`config.mk`:
```
export PLATFORM = asap7
export DESIGN_NAME = vector_decode_sequencer
export DESIGN_NICKNAME = d
export VERILOG_FILES = /design/src/rtl/vector_decode_sequencer.sv
export SDC_FILE = /design/constraint.sdc
export NUM_CORES = 1
export LEC_CHECK = 0
export BUFFER_PORTS_ARGS = -buffer_cell BUFx2_ASAP7_75t_R
export CORE_ASPECT_RATIO = 0.75
export CORE_MARGIN = 2
export CORE_UTILIZATION = 46
export CORNER = BC
export CTS_CLUSTER_DIAMETER = 10
export DETAILED_ROUTE_END_ITERATION = 8
export GPL_ROUTABILITY_DRIVEN = 0
export GPL_TIMING_DRIVEN = 0
export PLACE_DENSITY_LB_ADDON = 0.3
export SLEW_MARGIN = 10
export SYNTH_ARGS = -nofsm -noshare
export SYNTH_HDL_FRONTEND = slang
export SYNTH_SLANG_ARGS = --single-unit
export TNS_END_PERCENT = 30
```
`constraint.sdc`:
```
# times in ps, capacitances in fF
create_clock -name clk -period 140 [get_ports clk]
set_clock_uncertainty 10 [all_clocks]
set_input_delay 14 -clock clk [delete_from_list [all_inputs] [get_ports clk]]
set_output_delay 14 -clock clk [all_outputs]
set_load 2 [all_outputs]
```
`src/rtl/vector_decode_sequencer.sv`:
```
// vector_decode_sequencer
//   Decodes one instruction into a registered control word and issues it for
//   one beat, or for VEC_BEATS consecutive beats for vector memory ops
//   (strv/ldrv). Stall holds everything; Flush squashes the in-flight word.
//
// Ports
//   clk, rst_n        clock (rising edge), asynchronous active-low reset
//   InValid/InReady   instruction handshake; InReady is combinational
//   Opcode, Func      instruction fields
//   Stall, Flush      downstream hold / squash (Flush wins)
//   OutValid          registered control word valid
//   RegW..ALUSrc,
//   RegSrc, ImmSrc    control word (all zero whenever OutValid=0)
//   BeatIdx, LastBeat beat position of the issued instruction
//   Illegal           undecodable opcode (issued as a single beat)
module vector_decode_sequencer #(
  parameter int VEC_BEATS = 4,
  parameter int BW        = (VEC_BEATS > 1) ? $clog2(VEC_BEATS) : 1
) (
  input  logic          clk,
  input  logic          rst_n,
  input  logic          InValid,
  input  logic [5:0]    Opcode,
  input  logic [2:0]    Func,
  input  logic          Stall,
  input  logic          Flush,
  output logic          InReady,
  output logic          OutValid,
  output logic          RegW,
  output logic          RegWV,
  output logic          MemtoReg,
  output logic          MemW,
  output logic          MemSrc,
  output logic          MemData,
  output logic          MemDataV,
  output logic          VecData,
  output logic          Branch,
  output logic          ALUOp,
  output logic          ALUSrc,
  output logic [1:0]    RegSrc,
  output logic [1:0]    ImmSrc,
  output logic [BW-1:0] BeatIdx,
  output logic          LastBeat,
  output logic          Illegal
);

  typedef struct packed {
    logic       regW, regWV, memtoReg, memW, memSrc, memData, memDataV,
                vecData, branch, aluOp, aluSrc;
    logic [1:0] regSrc, immSrc;
  } ctrl_t;

  localparam logic [BW-1:0] LAST_BEAT = BW'(VEC_BEATS - 1);

  ctrl_t         decCtrl, ctrlQ;
  logic          decIllegal, decMulti;
  logic          outValidQ, illegalQ, multiQ, lastQ;
  logic [BW-1:0] beatQ;
  logic          seqActive;

  // Opcode decode. Bit strings read RegW..ALUSrc, then RegSrc, ImmSrc.
  always_comb begin
    decCtrl    = '0;
    decIllegal = 1'b0;
    decMulti   = 1'b0;
    casez (Opcode)
      6'b000000: decCtrl = (Func[1:0] == 2'b11) ? ctrl_t'({11'b10000000011, 2'b00, 2'b11})
                                                : ctrl_t'({11'b10000000010, 2'b00, 2'b00});
      6'b100000: decCtrl = ctrl_t'({11'b01100000010, 2'b00, 2'b00});
      6'b0010??: decCtrl = ctrl_t'({11'b10000000011, 2'b00, 2'b00});
      6'b011000: decCtrl = ctrl_t'({11'b00010000001, 2'b01, 2'b00});
      6'b011001: decCtrl = ctrl_t'({11'b10100000001, 2'b00, 2'b00});
      6'b111000: begin
        decCtrl  = ctrl_t'({11'b00011000001, 2'b01, 2'b00});
        decMulti = (VEC_BEATS > 1);
      end
      6'b111001: begin
        decCtrl  = ctrl_t'({11'b01101001001, 2'b00, 2'b00});
        decMulti = (VEC_BEATS > 1);
      end
      6'b00110?: decCtrl = ctrl_t'({11'b00000000110, 2'b01, 2'b00});
      6'b000100: decCtrl = ctrl_t'({11'b00000000100, 2'b00, 2'b01});
      default:   decIllegal = 1'b1;
    endcase
  end

  // A multi-beat op still has beats to issue; no new instruction until the
  // final beat is on the outputs, which lets the next one issue bubble-free.
  assign seqActive = outValidQ && multiQ && !lastQ;
  assign InReady   = !Stall && !Flush && !seqActive;

  always_ff @(posedge clk or negedge rst_n) begin
    if (!rst_n) begin
      outValidQ <= 1'b0;
      ctrlQ     <= '0;
      illegalQ  <= 1'b0;
      multiQ    <= 1'b0;
      beatQ     <= '0;
      lastQ     <= 1'b0;
    end else if (Flush) begin
      outValidQ <= 1'b0;
      ctrlQ     <= '0;
      illegalQ  <= 1'b0;
      multiQ    <= 1'b0;
      beatQ     <= '0;
      lastQ     <= 1'b0;
    end else if (Stall) begin
      // hold everything
    end else if (seqActive) begin
      // beatQ < LAST_BEAT here, so the increment never wraps
      beatQ <= beatQ + 1'b1;
      lastQ <= ((beatQ + 1'b1) == LAST_BEAT);
    end else if (InValid) begin
      outValidQ <= 1'b1;
      ctrlQ     <= decCtrl;
      illegalQ  <= decIllegal;
      multiQ    <= decMulti;
      beatQ     <= '0;
      lastQ     <= !decMulti;
    end else begin
      // idle: clearing the word keeps controls at zero while not valid
      outValidQ <= 1'b0;
      ctrlQ     <= '0;
      illegalQ  <= 1'b0;
      multiQ    <= 1'b0;
      beatQ     <= '0;
      lastQ     <= 1'b0;
    end
  end

  assign OutValid = outValidQ;
  assign RegW     = ctrlQ.regW;
  assign RegWV    = ctrlQ.regWV;
  assign MemtoReg = ctrlQ.memtoReg;
  assign MemW     = ctrlQ.memW;
  assign MemSrc   = ctrlQ.memSrc;
  assign MemData  = ctrlQ.memData;
  assign MemDataV = ctrlQ.memDataV;
  assign VecData  = ctrlQ.vecData;
  assign Branch   = ctrlQ.branch;
  assign ALUOp    = ctrlQ.aluOp;
  assign ALUSrc   = ctrlQ.aluSrc;
  assign RegSrc   = ctrlQ.regSrc;
  assign ImmSrc   = ctrlQ.immSrc;
  assign BeatIdx  = beatQ;
  assign LastBeat = lastQ;
  assign Illegal  = illegalQ;

endmodule

```
`asap7_excerpts/config.mk`:
```
# Some lines of asap7/config.mk
# The design's config.mk overrides what is set with ?=.
export DONT_USE_CELLS          = *x1p*_ASAP7* *xp*_ASAP7*
export DONT_USE_CELLS          += SDF* ICG*
export IO_PLACER_H             ?= M4
export IO_PLACER_V             ?= M5
export MIN_ROUTING_LAYER       ?= M2
export MIN_CLK_ROUTING_LAYER   ?= M4
export MAX_ROUTING_LAYER       ?= M7
```
`asap7_excerpts/tech.lef`:
```
# Some lines of asap7/lef/asap7_tech_1x_201209.lef
LAYER M1
  TYPE ROUTING ;
  DIRECTION VERTICAL ;
  PITCH 0.036 ;
  WIDTH 0.018 ;
END M1
LAYER M2
  TYPE ROUTING ;
  DIRECTION HORIZONTAL ;
  WIDTH 0.018 ;
  PITCH 0.045 0.036 ;
END M2
LAYER M3
  TYPE ROUTING ;
  DIRECTION VERTICAL ;
  PITCH 0.036 ;
  WIDTH 0.018 ;
END M3
LAYER M4
  TYPE ROUTING ;
  DIRECTION HORIZONTAL ;
  PITCH 0.048 ;
  WIDTH 0.024 ;
END M4
LAYER M5
  TYPE ROUTING ;
  DIRECTION VERTICAL ;
  PITCH 0.048 ;
  WIDTH 0.024 ;
END M5
LAYER M6
  TYPE ROUTING ;
  DIRECTION HORIZONTAL ;
  PITCH 0.064 ;
  WIDTH 0.032 ;
END M6
LAYER M7
  TYPE ROUTING ;
  DIRECTION VERTICAL ;
  PITCH 0.064 ;
  WIDTH 0.032 ;
  TYPE ROUTING ;
  DIRECTION VERTICAL ;
END M7
# Some lines of asap7/lef/asap7sc7p5t_28_R_1x_220121a.lef
SITE asap7sc7p5t
  CLASS CORE ;
  SIZE 0.054 BY 0.270 ;
END asap7sc7p5t
```
`asap7_excerpts/setRC.tcl`:
```
# Some lines of asap7/setRC.tcl
# kohm/um and fF/um, for estimates until the routed wires are extracted.
set_layer_rc -layer M2 -resistance 4.62311E-02 -capacitance 1.84542E-01
set_layer_rc -layer M3 -resistance 3.63251E-02 -capacitance 1.53955E-01
set_layer_rc -layer M4 -resistance 2.03083E-02 -capacitance 1.89434E-01
set_layer_rc -layer M5 -resistance 1.93005E-02 -capacitance 1.71593E-01
set_layer_rc -layer M6 -resistance 1.18619E-02 -capacitance 1.76146E-01
set_layer_rc -layer M7 -resistance 1.25311E-02 -capacitance 1.47030E-01
set_wire_rc -signal -resistance 3.23151E-02 -capacitance 1.73323E-01
set_wire_rc -clock -resistance 5.13971E-02 -capacitance 1.44549E-01
```
`asap7_excerpts/cells.lib`:
```
/* Parts of the Liberty data used for synthesis and timing (excerpt, values as in the source). It
   holds, for a selection of cell families, the type with the most instances after synthesis of run
   1. Some cells of the worst setup path after layout of run 1 are included. Some of that path's
   arcs have their delay table, in full. The other tables are samples, cut to their first index
   points. Units and nominal conditions, the same in each file, are given once. Everything else is
   left out. */
/* asap7/lib/NLDM/asap7sc7p5t_AO_RVT_FF_nldm_211120.lib.gz */
library (asap7sc7p5t_AO_RVT_FF_nldm_211120) {
  delay_model : table_lookup;
  capacitive_load_unit (1,ff);
  leakage_power_unit : "1pW";
  time_unit : "1ps";
  voltage_unit : "1V";
  nom_temperature : 0;
  nom_voltage : 0.77;
  operating_conditions (PVT_0P77V_0C) {
    process : 1;
    temperature : 0;
    voltage : 0.77;
  }
  cell (AO32x1_ASAP7_75t_R) {
    area : 0.11664;
    leakage_power () {
      value : 81.0493;
    }
    pin (Y) {
      direction : output;
      function : "(A1 * A2 * A3) + (B1 * B2)";
    }
    pin (A1) {
      direction : input;
      capacitance : 0.555933;
    }
    pin (A2) {
      direction : input;
      capacitance : 0.469737;
    }
    pin (A3) {
      direction : input;
      capacitance : 0.517448;
    }
    pin (B1) {
      direction : input;
      capacitance : 0.485909;
    }
    pin (B2) {
      direction : input;
      capacitance : 0.443089;
    }
  }
}
/* asap7/lib/NLDM/asap7sc7p5t_INVBUF_RVT_FF_nldm_220122.lib.gz */
library (asap7sc7p5t_INVBUF_RVT_FF_nldm_211120) {
  lu_table_template (delay_template_7x7_x1) {
    variable_1 : input_net_transition;
    variable_2 : total_output_net_capacitance;
  }
  power_lut_template (power_template_7x7_x1) {
    variable_1 : input_transition_time;
    variable_2 : total_output_net_capacitance;
  }
  cell (BUFx6f_ASAP7_75t_R) {
    area : 0.1458;
    pin (Y) {
      direction : output;
      function : "A";
      timing () {
        related_pin : "A";
        timing_sense : positive_unate;
        timing_type : combinational;
        cell_rise (delay_template_7x7_x1) {
          index_1 ("5, 10, 20, 40, 80, 160, 320");
          index_2 ("2.88, 5.76, 11.52, 23.04, 46.08, 92.16, 184.32");
          values ( \
            "11.1796, 12.8783, 15.8158, 21.211, 31.6714, 52.4367, 93.878", \
            "12.7552, 14.4453, 17.3573, 22.7503, 33.1754, 54.0266, 95.4381", \
            "15.2904, 17.0001, 19.9247, 25.3504, 35.7968, 56.5456, 97.9057", \
            "18.7636, 20.5212, 23.5191, 28.9429, 39.4394, 60.216, 101.649", \
            "23.2679, 25.1298, 28.2278, 33.6601, 44.03, 64.9119, 106.453", \
            "28.7549, 30.8306, 34.1025, 39.6278, 50.11, 70.8639, 112.367", \
            "34.8474, 37.2272, 40.9109, 46.8083, 57.3144, 77.7961, 119.399" \
          );
        }
      }
    }
    pin (A) {
      direction : input;
      capacitance : 1.33316;
    }
  }
  cell (INVx1_ASAP7_75t_R) {
    area : 0.04374;
    leakage_power () {
      value : 32.6162;
    }
    pin (Y) {
      direction : output;
      function : "!A";
      internal_power () {
        related_pin : "A";
        rise_power (power_template_7x7_x1) {
          index_1 ("5, 10, 20");
          index_2 ("0.72, 1.44, 2.88");
          values ( \
            "0.156114, 0.160783, 0.164614", \
            "0.150311, 0.153121, 0.155965", \
            "0.152338, 0.153436, 0.154352" \
          );
        }
      }
    }
    pin (A) {
      direction : input;
      capacitance : 0.683716;
    }
  }
}
/* asap7/lib/NLDM/asap7sc7p5t_OA_RVT_FF_nldm_211120.lib.gz */
library (asap7sc7p5t_OA_RVT_FF_nldm_211120) {
  lu_table_template (delay_template_7x7_x1) {
    variable_1 : input_net_transition;
    variable_2 : total_output_net_capacitance;
  }
  cell (OA211x2_ASAP7_75t_R) {
    area : 0.11664;
    pin (Y) {
      direction : output;
      function : "(A1 * B * C) + (A2 * B * C)";
      timing () {
        related_pin : "A2";
        timing_sense : positive_unate;
        timing_type : combinational;
        cell_rise (delay_template_7x7_x1) {
          index_1 ("5, 10, 20, 40, 80, 160, 320");
          index_2 ("1.44, 2.88, 5.76, 11.52, 23.04, 46.08, 92.16");
          values ( \
            "18.9111, 21.8162, 26.5838, 34.8816, 50.3888, 80.7696, 141.318", \
            "20.1129, 22.9737, 27.7527, 36.0549, 51.5741, 81.9599, 142.505", \
            "22.9453, 25.7867, 30.5321, 38.8452, 54.363, 84.7548, 145.299", \
            "27.1119, 30.025, 34.8583, 43.2293, 58.7488, 89.155, 149.69", \
            "32.6219, 35.5712, 40.3539, 48.7718, 64.4179, 94.6897, 155.235", \
            "39.4536, 42.5448, 47.4759, 55.8553, 71.3019, 101.83, 162.8", \
            "46.9793, 50.5688, 55.9108, 64.4178, 79.9868, 110.3, 170.976" \
          );
        }
      }
    }
    pin (A1) {
      direction : input;
      capacitance : 0.541166;
    }
    pin (A2) {
      direction : input;
      capacitance : 0.570419;
    }
    pin (B) {
      direction : input;
      capacitance : 0.437017;
    }
    pin (C) {
      direction : input;
      capacitance : 0.447261;
    }
  }
}
/* asap7/lib/NLDM/asap7sc7p5t_SEQ_RVT_FF_nldm_220123.lib */
library (asap7sc7p5t_SEQ_RVT_FF_nldm_220123) {
  power_lut_template (passive_power_template_7x1) {
    variable_1 : input_transition_time;
  }
  cell (DFFASRHQNx1_ASAP7_75t_R) {
    area : 0.37908;
    leakage_power () {
      value : 190.671;
    }
    pin (QN) {
      direction : output;
      function : "IQN";
    }
    pin (CLK) {
      direction : input;
      capacitance : 0.503152;
      internal_power () {
        when : "(!D * !RESETN * !SETN * !QN)";
        rise_power (passive_power_template_7x1) {
          index_1 ("5, 10");
          values ( \
            "0.3345, 0.32966" \
          );
        }
      }
    }
    pin (D) {
      direction : input;
      capacitance : 0.623429;
    }
    pin (RESETN) {
      direction : input;
      capacitance : 0.802909;
    }
    pin (SETN) {
      direction : input;
      capacitance : 1.16446;
    }
    ff (IQN,IQNN) {
      clear : "!SETN";
      clocked_on : "CLK";
      next_state : "!D";
      preset : "!RESETN";
    }
  }
}
```
== The excerpt's cells in the synthesized netlist of run 1 ==
{| class="wikitable"
|+ Cells by type
! cell !! count !! area (µm²)
|-
| INVx1 || 26 || 1.137
|-
| DFFASRHQNx1 || 17 || 6.444
|-
| AO32x1 || 8 || 0.933
|-
| OA211x2 || 2 || 0.233
|-
| BUFx6f || 1 || 0.146
|-
| other types (26) || 49 || 4.986
|-
| all cells || 103 || 13.880
|}

== Slew, load and delay along the final worst setup path of run 1 ==
Extracted parasitics: loads include the wires, and delays are computed at the effective capacitance, not at the whole load.

* Path type: register to register
* Clock arrival at the launching flip-flop: 32.4 ps

{| class="wikitable"
|+ Arc by arc
! cell !! arc !! transitions !! input wire delay (ps) !! input transition (ps) !! load capacitance (fF) !! arc delay (ps) !! arrival at the output (ps)
|-
| DFFASRHQNx1 || CLK to QN || rise to rise || 0.0 || 21.1 || 1.96 || 47.0 || 79.4
|-
| OR2x2 || A to Y || rise to rise || 0.1 || 21.8 || 1.38 || 19.1 || 98.6
|-
| OA211x2 || A2 to Y || rise to rise || 0.1 || 7.9 || 3.81 || 23.9 || 122.5
|-
| BUFx6f || A to Y || rise to rise || 0.2 || 17.6 || 5.21 || 15.9 || 138.7
|-
| AND4x2 || C to Y || rise to rise || 0.6 || 9.2 || 0.72 || 25.0 || 164.2
|-
| AO21x2 || B to Y || rise to rise || 0.1 || 9.5 || 0.82 || 12.2 || 176.6
|}

* Arrival time: 176.6 ps
* Required time: 152.2 ps
* Slack: -24.4 ps

==> results.md, run 1 <==
* CTS tree: built
* Avg Cell Area, Syn at 0.1348 um^2
* Sequential cell area fraction in the yosys report at 0.4643
* Final WL at 332 um
* Filler cell count at approximately 160
* CTS Buffer Depth at 2
* RSZ-0062 raised after global routing: true
* Seq cells post-synth at 17
* Die H at a little under 9 um
* Worst skew pair latency at 33 ps
* P_leak at 10.36 nW
* CP startpoint kind: register
* Largest net degree at the start of global routing at 18
* Post-synth top area share at 0.4643
* Layout area overhead at 43.38%
* Cells after synthesis at 103
* Post-Place Setup Slack at -24.12 ps
* Reported max-cap violation count at 0
* Failing checks: setup timing
* Synth area leaders: DFFASRHQNx1 46%, INVx1 8.2%, AO32x1 6.7%
* Starting DRT DRC Count at 19
* Slew headroom at 0.8225
* Clock Sinks at 17
* Crit-path max FO at 5
* WS Path Type: register to register
* M3 wire length at 161 um
* Die X at 10.34 um
* Post-route antenna net violation count at 0
* Number of port buffers at 28
* Commonest non-fill, non-tap cell in the layout: BUFx2
* Crit share post-route at 1.175
* Post-route setup slack at -24.45 ps
* Worst Path Required at 152 ps
* Library cells used by synthesis at 31
* Pwr/cell area at 16460 nW/um^2
* Grt ovf at 0
* Max VDD drop at about 0.0060 V
* Full die area at 90.56 um^2
* Most frequent cells in the layout: 42 x BUFx2, 23 x INVx1, 17 x DFFASRHQNx1, 17 x TIEHIx1
* Worst-path clk slew at 21 ps
* Worst Hold Class: input pin to register
* Cell taking the most area after synthesis: DFFASRHQNx1
* # diodes at 0
* Crit. End Element: register
* Num CTS Buffers at 3
* Worst-Margin Slew at 56.80 ps
* Vias in the first global route at 1132
* Pre-antenna DRT Iters at 2
* Setup-failing EPs final at 18
* Final Max Slew Viols at 0
* H-tree Lvls at 1
* Hpwl dp at 260.8 um
* Via count at 1189
* # IOs at 35
* Fraction of layout cells with a size suffix above 1 at 0.4556
* CTS Root Cell: BUFx2
* Global-route wire length before repair at 516 um
* Fmax at 6081 MHz
* Post-Route Setup TNS at -306.6 ps
* Post-Syn Area at 13.88 um^2
* Initial Util at 0.4827
* Tot GR Track Use at 0.04348
* Final worst path period need at 164.4 ps
* DR vias/cell at 5.857
* Rows at 17
* Post-route M2 wirelength at 113 um
* Core ar. at 28.75 um^2
* Nets at ~180
* Routed wl M4 at between 30 and 40 um
* Arr. time, crit path at around 180 ps
* WL/cell at roughly 1.6 um
* DRC at 0
* Yosys Warn Count at 1
* Status: complete, but fails checks
* Final Hold Fails at 0
==> logic make-up after synthesis <==
family	share of synthesized area
simple gates	0.1817
other cells	0.006303
xor+xnor	0.02311
compound gates	0.1985
flops	0.4643
buf+inv	0.1261
==> cells in the mapped netlist (all sizes together) <==
cell       instances
INV               26
DFFASRHQN         17
AO32               8
BUF                7
AO221              5
AND4               4
AO21               4
NAND2              4
OR3                4
AND2               3
AND3               3
OR4                3
NOR2               2
OA211              2
OA21               2
XNOR2              2
AND5               1
AOI21              1
OAI21              1
OR2                1
OR5                1
TIEHI              1
TIELO              1
==> worst paths after layout <==
kind,start,to,slack [ps],depth (start not counted)
max,multiQ,VecData,-24,5
min,Stall,LastBeat,3,3
max reg2reg,multiQ,VecData,-24,5
min reg2reg,Branch,Branch,36,2
max in group asynchronous,rst_n,ALUOp,96,4
min in group asynchronous,rst_n,Illegal,7,4
==> sequential cells by signal, summed over array words and instances, names as in the netlist <==
register,flops
RegWV,1
RegSrc,1
OutValid,1
ImmSrc,2
ALUOp,1
Branch,1
LastBeat,1
VecData,1
ALUSrc,1
Illegal,1
MemW,1
RegW,1
multiQ,1
BeatIdx,2
MemtoReg,1
==> worst max-delay path, cell delays in order, from the launching register on <==
cell	delay (ps)
DFFASRHQNx1	47
OR2x2	19
OA211x2	24
BUFx6f	16
AND4x2	25
AO21x2	12
==> through the flow <==
stage	hold slack, ps	cells	util	power (mW)	instance area (um^2)
6_report	2.529	203	0.6922	0.3276	19.90
5_1_grt	0.4255	203	0.6922	0.3378	19.90
2_1_floorplan	-12.90	121	-	0.1582	14.83
3_5_place_dp	11.48	183	0.6212	0.1816	17.86
3_3_place_gp	11.12	183	0.6212	0.1809	17.86
4_1_cts	1.800	200	0.6760	0.3251	19.44
==> routing by layer <==
layer	part of all wire	GRT usage	up-vias
M1	-	-	463
M2	0.34	0.08560	614
M3	0.48	0.08736	89
M4	0.096	0.02314	23
M5	0.072	0.01618	0
M6	0	0	0
M7	0	0	-
==> repair_timing <==
item	in CTS	in global routing
hold buffers	10	0
pin swaps	9	1
setup endpoints to repair	18	18
resized for setup	4	6
endpoints found under the hold margin	25	0
gates cloned	0	0
setup buffers	3	3
==> power by group <==
part | internal [mW] | switching, mW
Clock | 0.0771 | 0.0588
Combinational | 0.0385 | 0.0422
Sequential | 0.109 | 0.00223
Total | 0.224 | 0.103
==> layout make-up <==
type	instances	area, um^2	area share
plain buffers	7	0.7290	0.03663
clock buffers	4	0.4520	0.02271
inverters	26	1.181	0.05934
multi-input cells	51	5.599	0.2813
flip-flops and latches	17	6.444	0.3238
well taps	34	0.9914	0.04982
tie cells	20	0.8748	0.04396
repair buffers	44	3.630	0.1824
No activity file was read; power rests on OpenSTA's default activity.
==> run 2, diff against run 1 <==
Settings changed: PLACE_DENSITY set to 0.77, PLACE_DENSITY_LB_ADDON 0.3 to unset.
==> results.md, run 2 (synthesis results as in run 1) <==
* Global-route wire length before repair at 529 um (+2.5%)
* WL/cell at 1.627 um (-0.53%)
* Via count at 1143 (-3.9%)
* Critical path's top delay family: simple AND/OR/NAND/NOR gates
* Worst Hold Class: input pin to register
* Final worst path period need at 164.3 ps (-0.1943 ps)
* Crit. End Element: register
* Crit-path max FO at 4 (-1)
* Largest net degree at the start of global routing at 18 (unchanged)
* Final hold slack at 2.093 ps (-0.4353 ps)
* Int Power at 0.2218 mW (-1.1%)
* Final WL at 327 um (-1.5%)
* CP startpoint kind: register
* # diodes at 0 (unchanged)
* Hpwl dp at 264.3 um (+1.3%)
* Comb pwr share at 0.237 (-0.009)
* Finished Layout Cells at 201 (-0.99%)
* Pre-antenna DRT Iters at 3 (+1)
* Placed insts at 183 (unchanged)
* Num CTS Buffers at 3 (unchanged)
* CTS Buffer Depth at 2 (unchanged)
* Arr. time, crit path at 176 ps (about the same)
* Grt ovf at 0 (unchanged)
* Worst r2r src: multiQ
* Clock power share at 0.421 (+0.006)
* Die X at 10.34 um (unchanged)
* Vias in the first global route at 1071 (-5.4%)
* Pwr/cell area at 16700 nW/um^2 (+1.5%)
* Reported max-cap violation count at 0 (unchanged)
* Critical Path Slowest Stage Cell: DFFASRHQNx1
* Crit path launch: multiQ
* Status: complete, but fails checks
* Post-Route Setup TNS at -289.3 ps (+17.27 ps)
* Max VDD drop at 0.004433 V (-26%)
* Fraction of layout cells with a size suffix above 1 at 0.4491 (-0.006520)
* Sw frac at 0.3181 (+0.002872)
* Worst Path Required at 152 ps (about the same)
* Slew headroom at 0.8284 (+0.005889)
* CTS Root Cell: BUFx2
* Number of port buffers at 28 (unchanged)
* Placed Area at 17.86 um^2 (unchanged)
* Cell area after layout at 19.48 um^2 (-2.1%)
* Starting DRT DRC Count at 49 (+30)
* Post-route antenna net violation count at 0 (unchanged)
* Sw power at 0.1035 mW (+0.20%)
* Worst skew pair latency at 34 ps (about the same)
* Nets at 182 (-1.1%)
* Layout area overhead at 40.34%
* Clock Sinks at 17 (unchanged)
* Die H at 8.757 um (unchanged)
* Core ar. at 28.75 um^2 (unchanged)
* Most frequent cells in the layout: 43 x BUFx2, 23 x INVx1, 17 x DFFASRHQNx1, 17 x TIEHIx1, 8 x AO32x1
* Worst-Margin Slew at 54.91 ps (-1.884 ps)
* DR vias/cell at 5.687 (-2.9%)
* Post-route setup slack at -24.25 ps (+0.1943 ps)
* Overall power at 0.3253 mW (-0.70%)
* Tot GR Track Use at 0.04576 (+0.002280)
* Start point of the worst min-delay path: Stall
* DRC at 0 (unchanged)
* WS Path Type: register to register
* Initial Util at 0.4827 (unchanged)
* Rows at 17 (unchanged)
* H-tree Lvls at 1 (unchanged)
* Final Max Slew Viols at 0 (unchanged)
* WP buf/inv at 0 (-1)
* Post-layout util at 0.6775 (-0.01471)
* Critical path's largest stage delay at 47 ps (about the same)
* Setup-failing EPs final at 18 (unchanged)
* P_leak at 9.819 nW (-5.3%)
* Commonest non-fill, non-tap cell in the layout: BUFx2
* Failing checks: setup timing
* Crit share post-route at 1.173 (-0.001388)
* Critical-path cell list: OR2x2 > OA211x2 > AND5x1 > AO221x2
* Full die area at 90.56 um^2 (unchanged)
* Sequential power share at 0.341 (+0.002)
* Final Hold Fails at 0 (unchanged)
* RSZ-0062 raised after global routing: true
* Fmax at 6088 MHz (+0.12%)
* Post-Place Setup Slack at -23.86 ps (+0.2593 ps)
* CTS tree: built
* Worst-path clk slew at 22 ps (about the same)
* # IOs at 35 (unchanged)
## run 2: changes by cell type in the layout (fill, tap and decap cells not counted), sizes merged
cell | before | now
BUF | 55 | 53
## run 2: tightest hold or removal path: stages
cell	delay, ps
BUFx2	13
AND2x2	16
AO221x1	16
## run 2: final timing paths
check	to	slack (ps)	depth (start not counted)
worst max-delay path	ALUSrc	-24	4
worst min-delay path	LastBeat	2	3
worst max register to register	ALUSrc	-24	4
worst min register to register	ALUOp	37	2
max in group asynchronous	RegWV	98	4
min in group asynchronous	VecData	9	4
## run 2: what timing repair did
action / CTS / global route
endpoints found under the hold margin: 28 / 0
resized for setup: 3 / 1
setup buffers: 3 / 1
pin swaps: 7 / 2
hold buffers: 10 / 0
endpoints found under the setup margin: 18 / 20
## run 2: power by group through the flow
stage          Clock [mW]  Sequential (mW)  Combinational (mW)
4_1_cts             0.138            0.111              0.0762
6_report            0.137            0.111              0.0772
3_5_place_dp            0            0.115              0.0671
5_1_grt             0.143            0.111              0.0816
2_1_floorplan           0            0.114              0.0439
3_3_place_gp            0            0.114              0.0663
## run 2: per-layer routing
layer  vias up  track usage  routed length [um]  share of wire
M1         459            -                   -              -
M2         582      0.08423                 109           0.33
M3          79      0.09250                 158           0.48
M4          23      0.02707                  39           0.12
M5           0      0.02034                  20          0.061
M6           0            0                   0              0
M7           -            0                   0              0
## run 2: final cells by class
type                       count  area [um^2]
fill                         177        9.273
sequential                    17        6.444
multi-input combinational     51        5.599
timing repair buffer          42        3.208
inverter                      26        1.181
tap                           34       0.9914
tie                           20       0.8748
buffer                         7       0.7290
clock buffer                   4       0.4520
==> run 3, diff against run 2 <==
Settings changed: CORE_UTILIZATION 46 to 48, CTS_BUF_LIST set to BUFx8_ASAP7_75t_R, HOLD_SLACK_MARGIN set to 6.0, PLACE_DENSITY 0.77 to 0.79.
==> results.md, run 3 (synthesis results as in run 1) <==
* Status: complete, but fails checks
* Failing checks: setup timing
* M3 wire length at 166 um (+5.1%)
* Tot GR Track Use at 0.04858 (+0.002827)
* Most frequent cells in the layout: 42 x BUFx2, 23 x INVx1, 17 x DFFASRHQNx1, 17 x TIEHIx1, 8 x AO32x1
* Worst-Margin Slew at 55.80 ps (+0.8934 ps)
* Clock Sinks at 17 (unchanged)
* Routed wl M4 at 44 um (+13%)
* Via count at 1232 (+7.8%)
* Initial Util at 0.5219 (+0.03917)
* WL/cell at 1.720 um (+5.7%)
* Multi-input combinational cell area at 5.599 um^2 (unchanged)
* Worst skew pair latency at 33 ps (about the same)
* Placed Area at 17.80 um^2 (-0.33%)
* Post-route M2 wirelength at 118 um (+8.3%)
* Comb pwr share at 0.226 (-0.011)
* Register area at 6.444 um^2 (unchanged)
* Num CTS Buffers at 3 (unchanged)
* Post-route antenna net violation count at 0 (unchanged)
* Worst Hold Class: input pin to register
* Layout area overhead at 42.12%
* Sequential power share at 0.317 (-0.024)
* CP startpoint kind: register
* # diodes at 0 (unchanged)
* Final Hold Fails at 0 (unchanged)
* Crit share post-route at 1.174 (about the same)
* Largest net degree at the start of global routing at 18 (unchanged)
* Worst-path clk slew at 11 ps (-11 ps)
* Max VDD drop at 0.006529 V (+47%)
* Full die area at 88.38 um^2 (-2.4%)
* DRC at 0 (unchanged)
* Die X at 10.21 um (-1.3%)
* Final Max Slew Viols at 0 (unchanged)
* Pre-antenna DRT Iters at 4 (+1)
* Filler cell count at 139 (-21%)
* Starting DRT DRC Count at 49 (unchanged)
* Vias in the first global route at 1159 (+8.2%)
* Cell area after layout at 19.73 um^2 (+1.3%)
* Sw power at 0.1071 mW (+3.6%)
* Post-route setup slack at -24.29 ps (-0.04120 ps)
* Number of port buffers at 28 (unchanged)
* RSZ-0062 raised after global routing: true
* CTS Buffer Depth at 2 (unchanged)
* Core ar. at 26.59 um^2 (-7.5%)
* P_leak at 10.12 nW (+3.0%)
* DR vias/cell at 6.160 (+8.3%)
* Die H at 8.657 um (-1.1%)
* Rows at 16 (-1)
* Setup-failing EPs final at 18 (unchanged)
* Arr. time, crit path at 174 ps (-2 ps)
* Hpwl dp at 269 um (+1.8%)
* Top routing layer in use: M5
* Fmax at 6087 MHz (about the same)
* Fraction of layout cells with a size suffix above 1 at 0.4524 (+0.003279)
* H-tree Lvls at 1 (unchanged)
* Crit. End Element: register
* # IOs at 35 (unchanged)
* Reported max-cap violation count at 0 (unchanged)
* Int Power at 0.2466 mW (+11%)
* Post-Place Setup Slack at -24.44 ps (-0.5850 ps)
* Worst Path Required at 150 ps (-2 ps)
* Final worst path period need at 164.3 ps (+0.04120 ps)
* Nets at 183 (+0.55%)
* Crit-path max FO at 4 (unchanged)
* WS Path Type: register to register
* Grt ovf at 0 (unchanged)
* Commonest non-fill, non-tap cell in the layout: BUFx2
* Final WL at 344 um (+5.2%)
* Slew headroom at 0.8256 (-0.002792)
* CTS Root Cell: BUFx8
* Pwr/cell area at 17930 nW/um^2 (+7.4%)
* Sw frac at 0.3029 (-0.01514)
* Clock power share at 0.457 (+0.036)
* CTS tree: built
* Global-route wire length before repair at 547 um (+3.4%)
## run 3: cell types whose count changed in the layout (fill, tap and decap cells not counted)
cell | previous run | this run
BUFx12 | 1 | 0
BUFx2 | 43 | 42
BUFx3 | 5 | 2
BUFx6f | 4 | 6
BUFx8 | 0 | 3
INVx2 | 3 | 4
## run 3: metrics by stage
stage	util	power [mW]	setup TNS (ps)	cells	hold WS, ps
floorplan	-	0.1582	-162.4	121	-12.90
global placement	0.6694	0.1806	-226.7	181	10.49
detailed placement	0.6694	0.1817	-244.6	181	11.10
CTS	0.7390	0.3532	-283.0	200	7.097
global route	0.7418	0.3641	-345.1	200	8.572
finish	0.7418	0.3537	-289.6	200	8.070
## run 3: cell type report
class,instances,area share
Clock inverter,1,0.002956
Timing Repair Buffer,43,0.1715
Inverter,26,0.05987
Buffer,7,0.03695
Multi-Input combinational cell,51,0.2838
Tap cell,32,0.04730
Clock buffer,3,0.02661
Sequential cell,17,0.3267
Tie cell,20,0.04435
## run 3: metal layers
metal,track usage,vias to the layer above
M5,0.01440,0
M6,0,0
M7,0,-
M3,0.09637,106
M4,0.02780,20
M2,0.09871,645
M1,-,461
## run 3: what timing repair did
| item | in CTS | in global routing |
|---|---|---|
| hold buffers | 12 | 0 |
| gates resized for setup | 4 | 3 |
| hold endpoints to repair | 28 | 0 |
| setup buffers | 3 | 0 |
| pin swaps | 11 | 4 |
| endpoints found under the setup margin | 18 | 19 |
## run 3: power groups by stage
stage	Sequential (mW)	Combinational [mW]	Clock, mW
after floorplan	0.114	0.0439	0
after global placement	0.114	0.0662	0
after detailed placement	0.114	0.0672	0
after CTS	0.112	0.0784	0.163
after global routing	0.112	0.0836	0.168
final	0.112	0.0799	0.162
## run 3: worst paths after layout
check	start	depth (start not counted)	endpoint	slack (ps)
worst max-delay path	OutValid	4	ImmSrc[0]	-24
worst min-delay path	Opcode[2]	4	ALUOp	8
worst max register to register	OutValid	4	ImmSrc[0]	-24
worst min register to register	RegSrc[0]	2	RegSrc[0]	36
max in group asynchronous	rst_n	4	RegW	97
min in group asynchronous	rst_n	4	BeatIdx[0]	10
## run 3: worst max-delay path: stages (launching register included)
cell and delay [ps]:
DFFASRHQNx1 44, OR2x2 19, OA211x2 24, AND5x1 34, AO221x2 19
